`config.mk`:
```
export PLATFORM = asap7
export DESIGN_NAME = gf2m_pow_seq_flat
export DESIGN_NICKNAME = d
export VERILOG_FILES = /design/src/rtl/gf2m_pkg.sv /design/src/rtl/gf2m_pow_seq_if.sv /design/src/rtl/gf2m_mul.sv /design/src/rtl/gf2m_pow_seq.sv /design/src/flat_wrapper.sv
export SDC_FILE = /design/constraint.sdc
export NUM_CORES = 1
export LEC_CHECK = 0
export ABC_AREA = 1
export BUFFER_PORTS_ARGS = -buffer_cell BUFx3_ASAP7_75t_R
export CAP_MARGIN = 10
export CORE_ASPECT_RATIO = 0.7
export CORE_MARGIN = 0.75
export CORE_UTILIZATION = 29
export CORNER = WC
export DETAILED_ROUTE_END_ITERATION = 6
export PLACE_DENSITY = 0.46
export SLEW_MARGIN = 20
export SYNTH_ARGS = -nofsm -noshare
export SYNTH_HDL_FRONTEND = slang
export SYNTH_SLANG_ARGS = --single-unit
```
`constraint.sdc`:
```
# times in ps, capacitances in fF
create_clock -name clk -period 1140 [get_ports clk]
set_input_delay 228 -clock clk [delete_from_list [all_inputs] [get_ports clk]]
set_output_delay 228 -clock clk [all_outputs]
set_load 5 [all_outputs]
```
`src/rtl/gf2m_pkg.sv`:
```
// gf2m_pkg: shared FSM state type, default field constants and index sizing helper for the GF(2^M) power engine.
package gf2m_pkg;
    typedef enum logic [1:0] {IDLE, RUN, DONE} state_t;
    localparam int M_DEF = 6;
    localparam int unsigned POLY_DEF = 32'h43;
    function automatic int clog2(input int n);
        int r;
        r = 0;
        while ((1 << r) < n) r++;
        return (r < 1) ? 1 : r;
    endfunction
endpackage

```
`src/rtl/gf2m_pow_seq_if.sv`:
```
// gf2m_pow_seq_if: operand/result valid-ready bundle between sweep controller, power engine and collector.
interface gf2m_pow_seq_if import gf2m_pkg::*; #(parameter int M = M_DEF);
    logic         in_valid;
    logic         in_ready;
    logic [M-1:0] in_x;
    logic [M-1:0] in_e;
    logic         out_valid;
    logic         out_ready;
    logic [M-1:0] out_y;
    logic         busy;
    modport slave (input in_valid, in_x, in_e, out_ready, output in_ready, out_valid, out_y, busy);
    modport master (output in_valid, in_x, in_e, out_ready, input in_ready, out_valid, out_y, busy);
endinterface

```
`src/rtl/gf2m_mul.sv`:
```
// gf2m_mul: combinational a*b in GF(2^M), polynomial basis, reduced mod POLY (Horner, MSB of b first).
module gf2m_mul #(
    parameter int          M    = 6,
    parameter int unsigned POLY = 32'h43
) (
    input  logic [M-1:0] i_a,
    input  logic [M-1:0] i_b,
    output logic [M-1:0] o_p
);
    localparam logic [M-1:0] RED = POLY[M-1:0];
    logic [M-1:0] w_p;
    always_comb begin
        w_p = '0;
        for (int i = M - 1; i >= 0; i--)
            w_p = {w_p[M-2:0], 1'b0} ^ (w_p[M-1] ? RED : '0) ^ (i_b[i] ? i_a : '0);
    end
    assign o_p = w_p;
endmodule

```
`src/rtl/gf2m_pow_seq.sv`:
```
// gf2m_pow_seq: sequential y = x^e in GF(2^M) by left-to-right square-and-multiply, one exponent bit per cycle.
// Optional SMS_AFFINE_OUT_EN XORs a broadcast parity of x[2]^x[4] into the result.
module gf2m_pow_seq import gf2m_pkg::*; #(
    parameter int          M    = M_DEF,
    parameter int unsigned POLY = POLY_DEF
) (
    input logic              clk,
    input logic              rst,
    gf2m_pow_seq_if.slave    bus
);
    localparam int IW = clog2(M);
    localparam logic [M-1:0] ONE = {{(M-1){1'b0}}, 1'b1};
    state_t        r_state;
    logic [M-1:0]  r_acc, r_x, r_e, r_y;
    logic [IW-1:0] r_idx;
    logic          r_in_ready, r_out_valid, r_busy;
    logic [M-1:0]  w_sq, w_b, w_mul, w_aff;
    assign w_b = r_e[r_idx] ? r_x : ONE;
`ifdef SMS_AFFINE_OUT_EN
    assign w_aff = {M{r_x[2] ^ r_x[4]}};
`else
    assign w_aff = '0;
`endif
    gf2m_mul #(.M(M), .POLY(POLY)) u_sq  (.i_a(r_acc), .i_b(r_acc), .o_p(w_sq));
    gf2m_mul #(.M(M), .POLY(POLY)) u_mul (.i_a(w_sq),  .i_b(w_b),   .o_p(w_mul));
    always_ff @(posedge clk) begin
        if (rst) begin
            r_state     <= IDLE;
            r_in_ready  <= 1'b1;
            r_out_valid <= 1'b0;
            r_busy      <= 1'b0;
            r_y         <= '0;
            r_acc       <= '0;
            r_x         <= '0;
            r_e         <= '0;
            r_idx       <= '0;
        end else begin
            case (r_state)
                IDLE: if (bus.in_valid) begin
                    r_x        <= bus.in_x;
                    r_e        <= bus.in_e;
                    r_acc      <= ONE;
                    r_idx      <= IW'(M - 1);
                    r_in_ready <= 1'b0;
                    r_busy     <= 1'b1;
                    r_state    <= RUN;
                end
                RUN: begin
                    r_acc <= w_mul;
                    r_idx <= r_idx - IW'(1);
                    if (r_idx == '0) begin
                        r_y         <= w_mul ^ w_aff;
                        r_out_valid <= 1'b1;
                        r_state     <= DONE;
                    end
                end
                DONE: if (bus.out_ready) begin
                    r_out_valid <= 1'b0;
                    r_in_ready  <= 1'b1;
                    r_busy      <= 1'b0;
                    r_state     <= IDLE;
                end
                default: r_state <= IDLE;
            endcase
        end
    end
    assign bus.in_ready  = r_in_ready;
    assign bus.out_valid = r_out_valid;
    assign bus.out_y     = r_y;
    assign bus.busy      = r_busy;
endmodule
```
`src/flat_wrapper.sv`:
```
// flat-port wrapper written by rule: the top's interface ports become plain ports
module gf2m_pow_seq_flat import gf2m_pkg::*;
#(
    parameter int          M    = M_DEF,
    parameter int unsigned POLY = POLY_DEF
)
  (clk, rst, bus_in_valid, bus_in_x, bus_in_e, bus_out_ready, bus_in_ready, bus_out_valid, bus_out_y, bus_busy);
  gf2m_pow_seq_if #(.M(M)) bus_i ();
  input logic clk;
  input logic rst;
  input wire logic [$bits(bus_i.in_valid)-1:0] bus_in_valid;
  input wire logic [$bits(bus_i.in_x)-1:0] bus_in_x;
  input wire logic [$bits(bus_i.in_e)-1:0] bus_in_e;
  input wire logic [$bits(bus_i.out_ready)-1:0] bus_out_ready;
  output wire logic [$bits(bus_i.in_ready)-1:0] bus_in_ready;
  output wire logic [$bits(bus_i.out_valid)-1:0] bus_out_valid;
  output wire logic [$bits(bus_i.out_y)-1:0] bus_out_y;
  output wire logic [$bits(bus_i.busy)-1:0] bus_busy;
  assign bus_i.in_valid = bus_in_valid;
  assign bus_i.in_x = bus_in_x;
  assign bus_i.in_e = bus_in_e;
  assign bus_i.out_ready = bus_out_ready;
  assign bus_in_ready = bus_i.in_ready;
  assign bus_out_valid = bus_i.out_valid;
  assign bus_out_y = bus_i.out_y;
  assign bus_busy = bus_i.busy;
  gf2m_pow_seq #(.M(M), .POLY(POLY)) u_core (.clk(clk), .rst(rst), .bus(bus_i));
endmodule
```
Word level (Yosys, flattened, before mapping)
Cells that the tools add are included.
- logic and storage cells: 88
- register bits after elaboration: 32
- input bits: 16
- reduce and logical (&&, ||, !) cells: 11
- equality and inequality tests: 5
- bitwise logic cells: 20
- order comparisons: 1
- mux-type cells: 41
- add/sub/neg operators: 1
- operators by type and width (cell ; number):
    $mux W6 ; 14
    $xor A6 B2 Y6 ; 10
    $xor A6 B6 Y6 ; 10
    $mux W2 ; 13
    $pmux W6 S2 ; 1
    $reduce_and A3 Y1 ; 3
    $mux W1 ; 6
    $pmux W1 S2 ; 3
    $pmux W2 S3 ; 1
    $pmux W3 S2 ; 1
    $reduce_and A2 Y1 ; 3
    $reduce_bool A2 Y1 ; 3
    $lt A3 B4 Y1 const B ; 1
    $ne A2 B2 Y1 const B ; 2
    $bmux W1 S3 ; 1
    $logic_not A3 Y1 ; 1
    $mux W3 ; 1
    $sub A3 B1 Y3 const B ; 1
    $eq A2 B1 Y1 const B ; 1
    $eq A2 B2 Y1 const B ; 1
    $logic_not A2 Y1 ; 1
    $ne A2 B1 Y1 const B ; 1

Logic depth before layout (Yosys ltp)
Gate-level depths: netlist (run 1).
- depth in word-level cells: 33
- gate-level depth with buffers: 17
- mapped depth without buffers: 16

Modules after synthesis
From an unflattened synthesis (run 1), not the netlist that was laid out.
- cells, all modules: 427
- area total of the unflattened synthesis: 52.750 um^2
- modules (own cells, without submodules) (module ; area an instance (um^2) ; instances ; cells an instance):
    gf2m_mul ; 13.895 ; 2 ; 123
    gf2m_pow_seq ; 24.961 ; 1 ; 181

Least setup slack after synthesis (run 1)
Ideal clock, no wire load.
- kind: reg2reg
- from: register u_core.r_idx[0]
- to: register u_core.r_acc[3]
- data arrival time: 572.5 ps
- cell stages (with the launch flop): 14
- setup slack: 539.9 ps
- required time: 1112.4 ps
- cells stage by stage: DFFHQNx1 > BUFx12f > INVx8 > AOI211x1 > OAI21x1 > NOR2x1 > INVx2 > NAND2x1 > AOI21x1 > NOR2x1 > XOR2x2 > XNOR2x1 > AO21x1 > AND2x4
- word-level cells in the longest chain between the ends: 16
- elaborated cells on any way between the ends: 22
- those cells by class: mux: 12; bitwise: 10
- RTL lines (item ; RTL line ; RTL):
    from (decl) ; gf2m_pow_seq.sv:15 ; logic [IW-1:0] r_idx;
    from (signal assigned) ; gf2m_pow_seq.sv:43 ; r_idx <= IW'(M - 1);
    from (signal assigned) ; gf2m_pow_seq.sv:50 ; r_idx <= r_idx - IW'(1);
    $bmux W1 S3 (*) ; gf2m_pow_seq.sv:18 ; assign w_b = r_e[r_idx] ? r_x : ONE;
    $mux W1 (not written as such) (*) ; gf2m_pow_seq.sv:18 ;
    $mux W6 (*) ; gf2m_pow_seq.sv:18 ;
    $mux W6 ; gf2m_mul.sv:15 ; w_p = {w_p[M-2:0], 1'b0} ^ (w_p[M-1] ? RED : '0) ^ (i_b[i] ? i_a : '0);
    $xor A6 B2 Y6 ; gf2m_mul.sv:15 ;
    $xor A6 B6 Y6 ; gf2m_mul.sv:15 ;
    $mux W2 or $xor A6 B2 Y6 (tied branches) ; gf2m_mul.sv:15 ;
    $xor A6 B2 Y6 or $xor A6 B6 Y6 (tied branches) ; gf2m_mul.sv:15 ;
    $xor A6 B6 Y6 or $mux W2 (tied branches) ; gf2m_mul.sv:15 ;
    $xor A6 B2 Y6 ; gf2m_mul.sv:15 ;
    $xor A6 B6 Y6 ; gf2m_mul.sv:15 ;
    $xor A6 B2 Y6 ; gf2m_mul.sv:15 ;
    $xor A6 B6 Y6 ; gf2m_mul.sv:15 ;
    $xor A6 B2 Y6 ; gf2m_mul.sv:15 ;
    $xor A6 B6 Y6 (*) ; gf2m_mul.sv:15 ;
    $pmux W6 S2 (*) ; gf2m_pow_seq.sv:38 ; case (r_state)
    to (signal assigned) ; gf2m_pow_seq.sv:49 ; r_acc <= w_mul;
    to (decl) ; gf2m_pow_seq.sv:14 ; logic [M-1:0] r_acc, r_x, r_e, r_y;
Mark *: on every way between the ends. The rest lies on a longest branch, timed or not. The select of a mux whose other input is x is not followed.
A chain may end at the register's enable or synchronous reset.

Worst setup path in the final report (run 1)
Same ends and word-level chain as after synthesis.

==> impl_metrics.tcl, run 1 <==
set metrics [dict create \
    syn_inst 323 \
    postRouteWirelength_um 722 \
    regToRegSetupSlack_ps 458 \
    layout_common_cells "NOR2x1 (53), INVx1 (39), NAND2x1 (34)" \
    hold_start "u_core.bus.in_ready$_SDFFE_PP1P_" \
    dp.final_hpwl_um 572 \
    cts_hold_buffers 0 \
    p_per_area_nw_per_um2 1840 \
    cts_max_path_buffers 2 \
    cpPeakStageDelay_ps 153 \
    p_sw_mw 0.0235 \
    rr_worst_depth 12 \
    portBuffers 24 \
    grt_pass1_wl_um 1180 \
    track_usage_pct 5.58 \
    swShare_pct 30.5 \
    slew_violations 0 \
    critPathMaxFanout 8 \
    ir_drop_v 0.000619 \
    io_pins 25 \
    ant_nets 0 \
    dp_cells 403 \
    antennaDiodeCount 0 \
    via_count 2446 \
    hold_class "flip-flop to flip-flop" \
    r2r_start "u_core.r_idx[0]$_SDFFE_PP0P_" \
    finalHoldViolations 0 \
    pwr-share-clk_pct 31.9 \
    syn-num-nets 339 \
    relSlewSlack_pct 31.6 \
    synth-seq-cells 32 \
    setup_tns_ps 0 \
    yosysSeqAreaShare_pct 24.6 \
    rr_endpoint "u_core.r_acc[3]$_SDFFE_PP0P_" \
    nets 356 \
    fp-row-count 35 \
    layout_commonest_cell "NOR2x1" \
    firstDrtPassIters 3 \
    drt-m2-wl_um 397 \
    route.m3.wl_um 275 \
    path_cells "AND2x2, AOI211x1, OAI21x1, NOR2x1, INVx2, NAND2x1, AOI21x1, NOR2x1, XOR2x2, XNOR2x1, AO21x1, AND2x4" \
    start_util_pct 29.5 \
    dieHeight_um 11.1 \
    drc 0 \
    critPathLaunchType "flip-flop" \
    core-area_um2 129 \
    netlist_area_um2 37.9 \
    finalSetupViolCount 0 \
    critPathArrivalTime_ps 743 \
    yosysUniqueCellTypes 28 \
    post_cts_resized 0 \
    detail_route.vias_per_cell 5.95 \
    worst_ep_required_time_ps 1201 \
    cts_tree "built" \
    p_int_mw 0.0529 \
    status "finished clean" \
    grt_pass1_vias 2355 \
    yosysWarnings 1 \
    clock_sinks 32 \
    place_area_um2 40.7 \
    hold_depth 1 \
    power_frac_seq_pct 41.4 \
    final_area_um2 41.8 \
    drive_gt1_share_pct 32.0 \
    rsz0062_at_grt "false" \
    gp_congestion 0.530 \
    period_needed_ps 682 \
    root_buffer "BUFx4" \
    fmax_mhz 1470 \
    critPathKind "flip-flop to flip-flop" \
    cp_common_cell "NOR2x1" \
    htreeDepth 2 \
    die_x_um 15.2 \
    finalNonFillerCells 411 \
    skew_ps 5.36 \
    post-cts-setup-buffer-count 0 \
    finalPower_mw 0.0770 \
    route.m4.wl_um 40 \
    hold_path_end "u_core.bus.in_ready$_SDFFE_PP1P_" \
    cts_made_buffers 5 \
    grt_start_max_net_pins 21 \
    die_area_um2 168 \
    path_clk_slew_ps 34 \
    fin_crit_sh_pct 59.8 \
    overflow 0 \
    syn_to_final_growth_pct 10.4 \
    finalHoldWorstSlack_ps 77.4 \
    tightest_slew_ps 219 \
    drv_cap 0 \
    drt_iter0_markers 25 \
    p_leak_nw 545 \
    syn_avg_cell_area_um2 0.117 \
    power_frac_comb_pct 26.7 \
    clk_latency_ps 80 \
    endpoint_kind "flip-flop" \
    crit_slowest_cell "DFFHQNx1" \
    wl_per_cell_um 1.76 \
]
## registers in the layout, summed over array words and instances (netlist names)
| register | flops |
|---|---|
| u_core.r_idx | 3 |
| u_core.bus.in_ready | 1 |
| u_core.r_state | 2 |
| u_core.bus.out_y | 6 |
| u_core.bus.busy | 1 |
| u_core.bus.out_valid | 1 |
| u_core.r_x | 6 |
| u_core.r_e | 6 |
| u_core.r_acc | 6 |
## layout make-up
cell class	count	area [µm²]
Timing Repair Buffer	25	2.17
Inverter	43	2.03
Multi-Input combinational cell	233	25.1
Fill cell	617	86.8
Clock buffer	8	1.14
Tap cell	70	2.04
Sequential cell	32	9.33
## cells in the mapped netlist, drive strengths merged
cell	count	share of area, %
OA211	4	1.2
AO32	1	0.31
OA21	24	6.5
AND2	10	2.5
NOR2	53	12
BUF	15	3.7
NAND3	3	1.3
XOR2	22	9.3
AOI211	1	0.46
AOI21	28	8.6
DFFHQN	32	25
AND3	2	0.46
AO21	12	2.8
OAI21	23	7.1
INV	43	5.3
OR2	3	0.69
OR3	1	0.23
AO22	1	0.35
XNOR2	5	2.2
NAND2	40	10
## per-layer routing
metal | vias up | share of wire [%] | global-route usage (%)
M1 | 1048 | - | -
M2 | 1312 | 55 | 15.9
M3 | 72 | 38 | 8.51
M4 | 14 | 5.5 | 2.19
M5 | 0 | 1.1 | 0.902
M6 | 0 | 0 | 0
M7 | - | 0 | 0
## power by group through the flow
stage	sequential, mW	clock [mW]	combinational (mW)
floorplan	0.0320	0	0.0185
global placement	0.0330	0	0.0207
detailed placement	0.0329	0	0.0206
CTS	0.0319	0.0250	0.0207
global route	0.0321	0.0259	0.0217
finish	0.0319	0.0245	0.0205
## critical path, delay by kind of cell, from the launching register on
| kind | cells | cell delay [ps] |
|---|---|---|
| simple gates | 5 | 199 |
| compound gates | 4 | 191 |
| flops | 1 | 153 |
| xor+xnor | 2 | 92 |
| buf+inv | 1 | 25 |
## how the worst max path moves through the flow
stage	start	end	slack (ps)
floorplan	u_core.r_idx[0]$_SDFFE_PP0P_	u_core.r_acc[3]$_SDFFE_PP0P_	540
global placement	u_core.r_idx[0]$_SDFFE_PP0P_	u_core.r_acc[3]$_SDFFE_PP0P_	464
detailed placement	u_core.r_idx[0]$_SDFFE_PP0P_	u_core.r_acc[3]$_SDFFE_PP0P_	460
CTS	u_core.r_idx[0]$_SDFFE_PP0P_	u_core.r_acc[3]$_SDFFE_PP0P_	455
global route	u_core.r_idx[0]$_SDFFE_PP0P_	u_core.r_acc[3]$_SDFFE_PP0P_	421
finish	u_core.r_idx[0]$_SDFFE_PP0P_	u_core.r_acc[3]$_SDFFE_PP0P_	458
## through the flow
step	setup slack, ps	util, %
2_1_floorplan	540	-
3_3_place_gp	464	31.6
3_5_place_dp	460	31.6
4_1_cts	455	32.5
5_1_grt	421	32.5
6_report	458	32.5
## cells by family after synthesis
logic type | Yosys count | synth area share, %
AO/OA/AOI/OAI | 94 | 27.3
AND/OR/NAND/NOR | 112 | 27.5
XOR/XNOR | 27 | 11.5
flip-flops | 32 | 24.6
buffers and inverters | 58 | 9.08
Note: power is estimated with default switching activity, not from simulation.
==> run 2, diff against run 1 <==
Settings changed: PLACE_DENSITY 0.46 to 0.47.
Clock period 1140 ps to 580 ps, I/O delays scaled along.
==> run 2 against run 1 <==
- the run now ends with setup timing unresolved
- final area up 8.9%
- critical endpoint unchanged
- wire length grew 4.2%
- highest routed layer unchanged
- first-iteration DRC count is 20% lower
- combinational power grew 140%
- sequential share of layout area shrank 1.8 points
- largest cell class unchanged
- cell count rose by 11%
==> impl_metrics.tcl, run 2 (synthesis results as in run 1) <==
set metrics [dict create \
    status "complete, but fails checks" \
    violations "setup timing" \
    route.m4.wl_um 42 \
    dp.final_hpwl_um 602 \
    cts_hold_buffers 0 \
    dieHeight_um 11.1 \
    layout_commonest_cell "NOR2x1" \
    track_usage_pct 5.73 \
    clock_sinks 32 \
    relSlewSlack_pct 31.8 \
    finalSetupViolCount 8 \
    period_needed_ps 595 \
    multi_input_area_um2 25.4 \
    fin_ws_ps -15.2 \
    detail_route.vias_per_cell 5.83 \
    fin_util_pct 35.4 \
    syn_to_final_growth_pct 20.2 \
    route.m3.wl_um 299 \
    overflow 0 \
    place_ws_ps -15.2 \
    fin_crit_sh_pct 103 \
    p_per_area_nw_per_um2 3260 \
    clk_latency_ps 81 \
    ir_drop_v 0.000907 \
    root_buffer "BUFx4" \
    via_count 2654 \
    tightest_slew_ps 218 \
    critPathArrivalTime_ps 657 \
    critPathKind "flip-flop to flip-flop" \
    die_x_um 15.2 \
    io_pins 25 \
    drv_cap 0 \
    drc 0 \
    htreeDepth 2 \
    p_leak_nw 632 \
    critPathLaunchType "flip-flop" \
    die_area_um2 168 \
    num-fill-cells 668 \
    gp_congestion 0.545 \
    antennaDiodeCount 0 \
    endpoint_kind "flip-flop" \
    critPathMaxFanout 7 \
    ant_nets 0 \
    slew_violations 0 \
    firstDrtPassIters 3 \
    grt_pass1_vias 2532 \
    fp-row-count 35 \
    drt_iter0_markers 20 \
    seq_area_um2 9.33 \
    cts_tree "built" \
    layout_common_cells "NOR2x1 (50), INVx1 (39), BUFx3 (38)" \
    finalHoldViolations 0 \
    path_clk_slew_ps 33 \
    cts_made_buffers 5 \
    start_util_pct 29.5 \
    skew_ps 4.52 \
    rsz0062_at_grt "true" \
    worst_ep_required_time_ps 642 \
    fmax_mhz 1680 \
    drive_gt1_share_pct 40.5 \
    grt_pass1_wl_um 1200 \
    postRouteWirelength_um 752 \
    wl_per_cell_um 1.65 \
    grt_start_max_net_pins 21 \
    drt-m2-wl_um 400 \
    hold_class "primary input to flip-flop" \
    portBuffers 24 \
    cts_max_path_buffers 2 \
    core-area_um2 129 \
    nets 400 \
]
[run 2: through the flow]
step | setup TNS, ps | instance area, µm² | std cells | power [mW] | hold slack, ps
final | -64.5 | 45.5 | 455 | 0.148 | 66.2
after detailed placement | -104 | 43.8 | 443 | 0.110 | 78.8
after global routing | -347 | 45.5 | 455 | 0.154 | 61.1
after floorplan | -16.7 | 37.9 | 323 | 0.0987 | 74.5
after CTS | -67.2 | 45.3 | 454 | 0.150 | 64.5
after global placement | -65.3 | 43.8 | 443 | 0.111 | 77.5
[run 2: worst paths after layout]
| kind | slack [ps] | cells past startpoint | to | start |
|---|---|---|---|---|
| worst min register to register | 79 | 1 | u_core.bus.in_ready$_SDFFE_PP1P_ | u_core.bus.in_ready$_SDFFE_PP1P_ |
| worst max register to register | -15 | 14 | u_core.r_acc[3]$_SDFFE_PP0P_ | u_core.r_idx[0]$_SDFFE_PP0P_ |
| worst max-delay path | -15 | 14 | u_core.r_acc[3]$_SDFFE_PP0P_ | u_core.r_idx[0]$_SDFFE_PP0P_ |
| worst min-delay path | 66 | 2 | u_core.r_e[3]$_SDFFE_PP0P_ | bus_in_e[3] |
[run 2: layout make-up]
cell class	instances	share of cell area (%)
clock buffers	7	1.73
clock inverters	1	0.160
inverters	43	4.45
multi-input cells	233	55.8
flip-flops and latches	32	20.5
well taps	70	4.48
repair buffers	69	12.9
[run 2: routing by layer]
metal | track usage (%) | part of all wire [%]
M5 | 1.20 | 1.2
M2 | 15.5 | 53
M4 | 2.21 | 5.6
M7 | 0 | 0
M6 | 0 | 0
M3 | 9.28 | 40
[run 2: power by group]
part           internal (mW)  switching, mW
Combinational         0.0218         0.0259
Clock                 0.0197         0.0192
Sequential            0.0581        0.00308
Total                 0.0995         0.0482
[run 2: timing repair]
action,in CTS,in global routing
setup endpoints to repair,10,12
gates resized for setup,8,3
setup buffers,3,1
pin swaps,11,15
[run 2: worst max-delay path, cell delays in order (launching register included)]
cell	delay, ps
DFFHQNx1	83
BUFx6f	40
INVx8	15
NAND2x2	14
NAND2x1	23
AOI21x1	31
OAI21x1	55
BUFx3	49
NOR2x1	17
XOR2x2	54
XOR2x2	41
XOR2x2	51
XNOR2x1	38
AO21x1	35
AND2x4	28
==> run 3, diff against run 2 <==
Settings changed: PLACE_DENSITY 0.47 to 0.46.
Clock period 580 ps to 570 ps, I/O delays scaled along.
==> run 3 against run 2 <==
- combinational power rose by 2%
- sequential share of layout area fell by 0.14 points
- fmax rose by 0.45%
- die area did not move
- clock skew rose by 0.70 ps
- critical path depth fell by 2
- sequential cell count did not move
- largest cell class unchanged
- the flow still finishes with violations (setup timing)
- cell count fell by 0.22%
==> impl_metrics.tcl, run 3 (synthesis results as in run 1) <==
set metrics [dict create \
    drv_cap 0 \
    postRouteWirelength_um 758 \
    dp.final_hpwl_um 605 \
    cts_tree "built" \
    swShare_pct 31.7 \
    clk_latency_ps 81 \
    tightest_slew_ps 217 \
    power_frac_seq_pct 40.0 \
    start_util_pct 29.5 \
    fin_ws_ps -22.5 \
    finalHoldWorstSlack_ps 64.8 \
    root_buffer "BUFx4" \
    rr_worst_depth 12 \
    detail_route.vias_per_cell 5.88 \
    gp_congestion 0.539 \
    setup_tns_ps -146 \
    violations "setup timing" \
    period_needed_ps 593 \
    clock_sinks 32 \
    fmax_mhz 1690 \
    drc 0 \
    fin_crit_sh_pct 104 \
    worst_ep_required_time_ps 633 \
    p_leak_nw 641 \
    core-area_um2 129 \
    status "complete, but fails checks" \
    critPathMaxFanout 7 \
    hold_class "primary input to flip-flop" \
    cts_hold_buffers 0 \
    drt_iter0_markers 40 \
    skew_ps 5.23 \
    path_clk_slew_ps 33 \
    io_pins 25 \
    finalHoldViolations 0 \
    cts_made_buffers 5 \
    critPathLaunchType "flip-flop" \
    pwr-share-clk_pct 28.6 \
    track_usage_pct 5.84 \
    ant_nets 0 \
    slew_violations 0 \
    syn_to_final_growth_pct 21.0 \
    cts_max_path_buffers 2 \
    finalNonFillerCells 454 \
    dieHeight_um 11.1 \
    drive_gt1_share_pct 40.9 \
    p_int_mw 0.106 \
    regToRegSetupSlack_ps -23 \
    relSlewSlack_pct 32.2 \
    layout_common_cells "NOR2x1 (50), INVx1 (39), BUFx3 (36)" \
    critPathArrivalTime_ps 655 \
    p_per_area_nw_per_um2 3410 \
    overflow 0 \
    grt_start_max_net_pins 21 \
    via_count 2668 \
    portBuffers 24 \
    htreeDepth 2 \
    layout_commonest_cell "NOR2x1" \
    finalSetupViolCount 10 \
    nets 399 \
    die_area_um2 168 \
    grt_pass1_vias 2592 \
    rsz0062_at_grt "true" \
    critPathKind "flip-flop to flip-flop" \
    firstDrtPassIters 3 \
    p_sw_mw 0.0496 \
    die_x_um 15.2 \
    wl_per_cell_um 1.67 \
    power_frac_comb_pct 31.5 \
    antennaDiodeCount 0 \
    hold_depth 2 \
    endpoint_kind "flip-flop" \
    fp-row-count 35 \
    ir_drop_v 0.000956 \
    num-fill-cells 660 \
    dp_cells 441 \
    grt_pass1_wl_um 1230 \
    finalPower_mw 0.156 \
]
[run 3: changes by cell type in the layout (fill, tap and decap cells not counted), sizes merged]
cell / before / now
BUF: 76 / 75
[run 3: repair_timing]
action | CTS | global route
resized for setup | 4 | 8
setup buffers | 3 | 2
pin swaps | 18 | 20
endpoints found under the setup margin | 12 | 12
[run 3: critical path: stages (launching register included)]
cell      delay (ps)
DFFHQNx1          84
BUFx6f            41
INVx8             16
AOI211x1          54
OAI21x1           67
BUFx3             45
NOR2x1            15
XOR2x2            58
XOR2x2            42
XOR2x2            52
XNOR2x1           37
AO21x1            35
AND2x4            28
[run 3: layout make-up]
type                       count  area, µm²  area share, %
tap                           70       2.04           4.45
clock inverter                 1      0.102          0.223
multi-input combinational    233       25.6           55.8
sequential                    32       9.33           20.3
timing repair buffer          68       5.85           12.8
clock buffer                   7      0.919           2.00
inverter                      43       2.03           4.42
[run 3: power by group through the flow]
stage	clock network [mW]	logic, mW	registers (mW)
floorplan	0	0.0366	0.0639
global route	0.0476	0.0522	0.0628
detailed placement	0	0.0478	0.0644
global placement	0	0.0480	0.0645
finish	0.0447	0.0492	0.0625
CTS	0.0458	0.0489	0.0624
[run 3: path summary, 6_finish.rpt]
| kind | start | end |
|---|---|---|
| setup / recovery | u_core.r_idx[0]$_SDFFE_PP0P_ | u_core.r_acc[3]$_SDFFE_PP0P_ |
| hold / removal | bus_in_x[4] | u_core.r_x[4]$_SDFFE_PP0P_ |
| setup reg to reg | u_core.r_idx[0]$_SDFFE_PP0P_ | u_core.r_acc[3]$_SDFFE_PP0P_ |
| hold reg to reg | u_core.bus.in_ready$_SDFFE_PP1P_ | u_core.bus.in_ready$_SDFFE_PP1P_ |
[run 3: layer usage]
metal,wire [µm],GRT usage [%]
M2,402,16.1
M3,305,9.54
M4,43,2.09
M5,7,0.902
M6,0,0
M7,0,0
[run 3: metrics by stage]
stage                     setup WS [ps]  area, µm²  utilization (%)
after global placement            -25.5       43.8             34.1
final                             -22.5       45.9             35.7
after detailed placement          -30.9       43.8             34.1
after floorplan                   -25.7       37.9                -
after CTS                         -26.6       45.4             35.3
after global routing              -51.1       45.9             35.7
